File: config.mk
export PLATFORM = asap7
export DESIGN_NAME = counter_ctrl
export DESIGN_NICKNAME = d
export VERILOG_FILES = /design/src/rtl/counter_ctrl_pkg.sv /design/src/rtl/counter_ctrl_tick_gen.sv /design/src/rtl/counter_ctrl.sv
export SDC_FILE = /design/constraint.sdc
export NUM_CORES = 1
export LEC_CHECK = 0
export ABC_AREA = 1
export BUFFER_PORTS_ARGS = -buffer_cell BUFx3_ASAP7_75t_R
export CAP_MARGIN = 25
export CORE_MARGIN = 0.75
export CORE_UTILIZATION = 55
export CORNER = TC
export CTS_BUF_LIST = BUFx16f_ASAP7_75t_R
export CTS_CLUSTER_SIZE = 30
export DETAILED_ROUTE_END_ITERATION = 6
export PLACE_DENSITY = 0.73
export SYNTH_ARGS = -nofsm -noshare
export SYNTH_HDL_FRONTEND = slang
export SYNTH_SLANG_ARGS = --single-unit
File: constraint.sdc
# times in ps, capacitances in fF
create_clock -name clk -period 350 [get_ports clk]
set_input_delay 0 -clock clk [delete_from_list [all_inputs] [get_ports clk]]
set_output_delay 0 -clock clk [all_outputs]
set_load 3 [all_outputs]
File: src/rtl/counter_ctrl_pkg.sv
// counter_ctrl_pkg: shared types and constants for the LED counter controller.
//   mode_e     : operating mode encoding (MANUAL/AUTO_UP/AUTO_DOWN)
//   BTN_*      : bit positions of the buttons within the button bus
//   COUNT_W    : width of the LED count
//   count_step : one +1/-1 step of the count. It saturates when
//                COUNTER_CTRL_SATURATE_EN is defined and wraps otherwise.
package counter_ctrl_pkg;

  localparam int unsigned COUNT_W   = 4;
  localparam int unsigned NUM_BTN   = 4;

  localparam int unsigned BTN_UP    = 0;
  localparam int unsigned BTN_DOWN  = 1;
  localparam int unsigned BTN_MODE  = 2;
  localparam int unsigned BTN_CLEAR = 3;

  typedef enum logic [1:0] {
    MODE_MANUAL    = 2'd0,
    MODE_AUTO_UP   = 2'd1,
    MODE_AUTO_DOWN = 2'd2
  } mode_e;

  // Single count step in the requested direction
  function automatic logic [COUNT_W-1:0] count_step(input logic [COUNT_W-1:0] v,
                                                     input logic              up);
    logic [COUNT_W-1:0] res;
    if (up) begin
      res = v + COUNT_W'(1);
`ifdef COUNTER_CTRL_SATURATE_EN
      if (v == '1) res = v;
`endif
    end else begin
      res = v - COUNT_W'(1);
`ifdef COUNTER_CTRL_SATURATE_EN
      if (v == '0) res = v;
`endif
    end
    return res;
  endfunction

endpackage

File: src/rtl/counter_ctrl_tick_gen.sv
// tick_gen: free-running period counter that emits a one-cycle strobe every
// CYCLES clocks while enabled.
//   clk, rst : clock, asynchronous active-high reset
//   en       : run enable; the counter is held at 0 while low
//   restart  : synchronously returns the counter to 0 (re-phases the strobe)
//   tick     : registered strobe, high while the counter sits at CYCLES-1
module tick_gen #(
  parameter int unsigned CYCLES = 100_000_000
) (
  input  logic clk,
  input  logic rst,
  input  logic en,
  input  logic restart,
  output logic tick
);

  localparam int unsigned CNT_W = (CYCLES > 2) ? $clog2(CYCLES) : 1;
  localparam logic [CNT_W-1:0] LAST = CNT_W'(CYCLES - 1);

  logic [CNT_W-1:0] r_cnt;
  logic [CNT_W-1:0] w_cnt_next;
  logic             r_tick;

  // Next count: cleared when disabled/restarted, wraps after LAST
  always_comb begin
    w_cnt_next = r_cnt;
    if (!en || restart) begin
      w_cnt_next = '0;
    end else if (r_cnt == LAST) begin
      w_cnt_next = '0;
    end else begin
      w_cnt_next = r_cnt + CNT_W'(1);
    end
  end

  // The strobe is registered from the next count so it aligns with r_cnt==LAST
  always_ff @(posedge clk or posedge rst) begin
    if (rst) begin
      r_cnt  <= '0;
      r_tick <= 1'b0;
    end else begin
      r_cnt  <= w_cnt_next;
      r_tick <= (w_cnt_next == LAST);
    end
  end

  assign tick = r_tick;

endmodule

File: src/rtl/counter_ctrl.sv
// counter_ctrl: button-driven sequencer for the 4-bit LED counter.
// It synchronizes the buttons, detects presses, arbitrates them
// (clear > mode > up > down) and steps the count manually or once per
// CYCLES_PER_SECOND clocks in the auto modes.
//   clk, rst : clock, asynchronous active-high reset
//   buttons  : raw async buttons [0] up, [1] down, [2] mode, [3] clear
//   leds     : current count
//   mode     : current mode (mode_e)
//   tick     : auto-step strobe
// Build option: define COUNTER_CTRL_SATURATE_EN to make the count saturate.
// By default it wraps modulo 16.
module counter_ctrl
  import counter_ctrl_pkg::*;
#(
  parameter int unsigned CYCLES_PER_SECOND = 100_000_000
) (
  input  logic         clk,
  input  logic         rst,
  input  logic [3:0]   buttons,
  output logic [3:0]   leds,
  output logic [1:0]   mode,
  output logic         tick
);

  logic [NUM_BTN-1:0] r_sync1;
  logic [NUM_BTN-1:0] r_sync2;
  logic [NUM_BTN-1:0] r_hist;
  logic [NUM_BTN-1:0] w_press;

  mode_e              r_mode;
  mode_e              w_mode_next;
  logic [COUNT_W-1:0] r_count;
  logic [COUNT_W-1:0] w_count_next;

  logic               w_auto;
  logic               w_restart;
  logic               w_tick;

  // Two-flop synchronizer plus history. Reset high so that a button held
  // across reset release does not register as a press.
  always_ff @(posedge clk or posedge rst) begin
    if (rst) begin
      r_sync1 <= '1;
      r_sync2 <= '1;
      r_hist  <= '1;
    end else begin
      r_sync1 <= buttons;
      r_sync2 <= r_sync1;
      r_hist  <= r_sync2;
    end
  end

  assign w_press   = r_sync2 & ~r_hist;
  assign w_auto    = (r_mode == MODE_AUTO_UP) || (r_mode == MODE_AUTO_DOWN);
  assign w_restart = w_press[BTN_CLEAR] | w_press[BTN_MODE];

  tick_gen #(
    .CYCLES (CYCLES_PER_SECOND)
  ) u_tick_gen (
    .clk     (clk),
    .rst     (rst),
    .en      (w_auto),
    .restart (w_restart),
    .tick    (w_tick)
  );

  // Mode and count state registers
  always_ff @(posedge clk or posedge rst) begin
    if (rst) begin
      r_mode  <= MODE_MANUAL;
      r_count <= '0;
    end else begin
      r_mode  <= w_mode_next;
      r_count <= w_count_next;
    end
  end

  // Arbitration, next mode and next count. Any press consumes the cycle, so a
  // coincident tick is dropped.
  always_comb begin
    w_mode_next  = r_mode;
    w_count_next = r_count;
    if (w_press[BTN_CLEAR]) begin
      w_count_next = '0;
    end else if (w_press[BTN_MODE]) begin
      case (r_mode)
        MODE_MANUAL:  w_mode_next = MODE_AUTO_UP;
        MODE_AUTO_UP: w_mode_next = MODE_AUTO_DOWN;
        default:      w_mode_next = MODE_MANUAL;
      endcase
    end else if (w_press[BTN_UP]) begin
      if (r_mode == MODE_MANUAL) w_count_next = count_step(r_count, 1'b1);
    end else if (w_press[BTN_DOWN]) begin
      if (r_mode == MODE_MANUAL) w_count_next = count_step(r_count, 1'b0);
    end else if (w_tick) begin
      if (r_mode == MODE_AUTO_UP)   w_count_next = count_step(r_count, 1'b1);
      if (r_mode == MODE_AUTO_DOWN) w_count_next = count_step(r_count, 1'b0);
    end
    // The unused encoding falls back to MANUAL
    if (!(r_mode inside {MODE_MANUAL, MODE_AUTO_UP, MODE_AUTO_DOWN})) begin
      w_mode_next = MODE_MANUAL;
    end
  end

  assign leds = r_count;
  assign mode = r_mode;
  assign tick = w_tick;

endmodule

==> metrics.md <==
| Metric | Value |
|---|---|
| First-pass GRT wire length | 1140 µm |
| Syn Area/Cell | between 0.1 and 0.15 µm² |
| Non-filler instance count after layout | 441 |
| Die ar. | 104 µm² |
| Vias | around 2600 |
| Fin Setup TNS | 0 ps |
| CTS clock-pin slew for the worst setup and hold paths | between 10 and 15 ps |
| Hold WC Path Type | in -> async |
| GR Util All Layers | under 10% |
| Status | finished clean |
| Post-layout util | between 60 and 70% |
| Pre-CTS setup slack | between 30 and 40 ps |
| Clk sinks | between 40 and 50 |
| Post-synthesis xor/xnor area fraction | 3.84% |
| Total CTS buffers | 5 |
| Largest family of logic cells by synthesized area | simple AND/OR/NAND/NOR gates |
| Starting DRT DRC Count | 20 |
| Count of final hold-check violations | 0 |
| Pleak | about 33 nW |
| Final-layout fill cell count | approximately 420 |
| Via density | around 6.0 |
| H-tree depth | 2 |
| Max Freq | roughly 3100 MHz |
| Actual slew at the worst max-slew pin | roughly 210 ps |
| Share of layout cells above drive strength 1 | about a quarter |
| Final #Nets | roughly 380 |
| Seq/Total Area, Yosys | around two fifths |
| DR DRC count | 0 |
| Maximum Capacitance Violations | 0 |
| Clock Latency Late Sink | around 42 ps |
| CTS tree | done |
| Detailed Route WL | between 600 and 700 µm |
| Core area | between 70 and 80 µm² |
| Critical path, cell by cell | NOR2x2, NAND2x2, NOR2x2, AND2x2, AOI21x1, NAND2x1, NOR3x1, NAND3x2, NOR2x2 |
| Buffers on Ports | 12 |
| Crit path kind | reg -> reg |
| # diodes | 0 |
| Unrepaired setup endpoints after global routing | false |
| Detail Placement HPWL | 516 µm |
| Grt ovf | 0 |
| Die W | approximately 10 µm |
| Clock tree buffer depth | 2 |
| I/O pin count | 13 |
| Largest net degree at the start of global routing | 47 |
| Cell Pwr Density | between 8000 and 9000 nW/µm² |
| Post-CTS sizing | 0 |
| Placer Congestion | just under 0.6 |
| Die height | ~10 µm |
| Register area | about 17 µm² |
| Vias in the first global route | approximately 2500 |
| Root buf cell | BUFx16f |
| Adder-cell area share of the yosys netlist | 0% |
| Max_slew headroom | between 30% and 40% |
| Crit. End Element | flip-flop |
| DRT Pass-1 Iters | 2 |
| Area growth syn-to-layout | 18.5% |
| Worst-path fanout max | 9 |
| Gate count after technology mapping | 299 |
| CP top delay family | simple AND/OR/NAND/NOR gates |
| Min Clock Period, post-route | 326 ps |
| Worst path most repeated cell | NOR2x2 |
| Final hold slack | approximately 5.4 ps |
| Delay of the slowest critical-path stage | between 70 and 80 ps |
| Clock skew | around 3.5 ps |
| Placed Cells | approximately 420 |
| Initial Utilization | a little under three fifths |
| ANT nets after route | 0 |
| Arrival time at the worst endpoint | 348 ps |
| Compound-Gate Fraction of Synth Area | a little over a tenth |
| Worst Path Required | ~370 ps |
| Synthesized area | about 42 µm² |
| Post-route setup slack | approximately 24 ps |
| Synth warn | 1 |
| Slowest CP cell | DFFASRHQNx1 |
| Simple logic cell fraction of the synthesized area | about two fifths |
| Synth Register Bits | 46 |
| Endpoints failing setup | 0 |
| Per-cell routed wire length | 1.53 µm |
| Startpoint Class | flip-flop |
| Multi-input logic area | roughly 22 µm² |
| Slew Viols, Final | 0 |
| Synth cell types | 26 |
| VDD IR-drop max | 3.08 mV |
| WP buf/inv | 0 |
| Period utilization | approximately 93% |
| FP Rows | 32 |
[sequential cells by signal, indices dropped and copies added (netlist names)]
register / count
r_sync2: 4
u_tick_gen.tick: 1
u_tick_gen.r_cnt: 27
leds: 4
r_sync1: 4
mode: 2
r_hist: 4
[what timing repair did]
action | in CTS | in global routing
setup buffers | 0 | 0
hold buffers | 12 | 0
endpoints found under the hold margin | 4 | 0
[cell usage in the layout (no fill, tap or decap)]
cell type    count
NOR2x2           7
NAND2x1         35
NAND2x2          5
NAND3x2          1
INVx1           44
NOR3x2           1
INVx2            5
BUFx2           12
NAND3x1         16
XNOR2x2          5
AND2x2          26
DFFASRHQNx1     46
AND3x1           7
NOR3x1           4
INVx3            2
OA21x2           7
OR3x1            3
AO22x1           1
AO21x1           6
AND4x1           2
NOR2x1          44
AND2x4           1
TIEHIx1         46
INVx6            1
AOI21x1         14
BUFx3           14
XOR2x2           5
BUFx16f          5
OAI21x1         12
[worst reg2reg max path: cells and delay by family, from the launching register on]
kind            cells  stage delay [ps]
simple gates        8              190
flops               1               79
compound gates      1               37
[synth_stat cells (all sizes together)]
cell,count,area (µm²)
OAI21,12,1.40
OA21,7,0.714
NAND2,40,3.79
XOR2,5,0.802
TIEHI,1,0.0437
AND2,27,2.42
BUF,1,0.0875
AND3,7,0.612
NOR3,5,0.933
XNOR2,5,0.802
AO21,6,0.525
OR3,3,0.262
NAND3,17,2.86
AND4,2,0.204
DFFASRHQN,46,17.4
AO22,1,0.131
INV,49,2.22
NOR2,51,4.87
AOI21,14,1.63
[metrics by stage]
stage	instance area, µm²	power (mW)
2_1_floorplan	43.7	0.240
5_1_grt	49.5	0.449
6_report	49.5	0.436
4_1_cts	49.5	0.438
3_5_place_dp	46.7	0.267
3_3_place_gp	46.7	0.266
[cell type report]
cell class / instances / area share, %
Inverter: 49 / 4.51
Tie cell: 46 / 4.07
Multi-Input combinational cell: 202 / 44.4
Clock inverter: 3 / 0.501
Sequential cell: 46 / 35.3
Clock buffer: 5 / 3.24
Timing Repair Buffer: 26 / 4.25
Tap cell: 64 / 3.77
[metal layers]
metal | routed length, µm | vias up | GRT usage (%)
M1 | - | 1028 | -
M2 | 268 | 1479 | 21.6
M3 | 344 | 117 | 17.9
M4 | 46 | 19 | 1.24
M5 | 14 | 0 | 2.42
M6 | 0 | 0 | 0
M7 | 0 | - | 0
[power by group]
group | switching, mW | internal [mW]
clock | 0.0659 | 0.103
combinational | 0.0758 | 0.0572
sequential | 0.0145 | 0.119
total | 0.156 | 0.279
[cell families after synthesis]
kind of cell / count (synthesis)
other: 1
AO/OA/AOI/OAI: 40
AND/OR/NAND/NOR: 152
XOR/XNOR: 10
buffers and inverters: 50
flip-flops: 46
[final timing paths]
path	start	endpoint	slack (ps)	cells after the start
min in group clk	buttons[2]	r_sync1[2]	9	4
min	rst	u_tick_gen.r_cnt[0]	5	2
min reg2reg	r_sync1[2]	r_sync2[2]	47	1
max reg2reg	u_tick_gen.r_cnt[1]	u_tick_gen.tick	24	9
max	u_tick_gen.r_cnt[1]	u_tick_gen.tick	24	9
max in group asynchronous	rst	r_hist[3]	251	2
No activity file was read; power rests on OpenSTA's default activity.
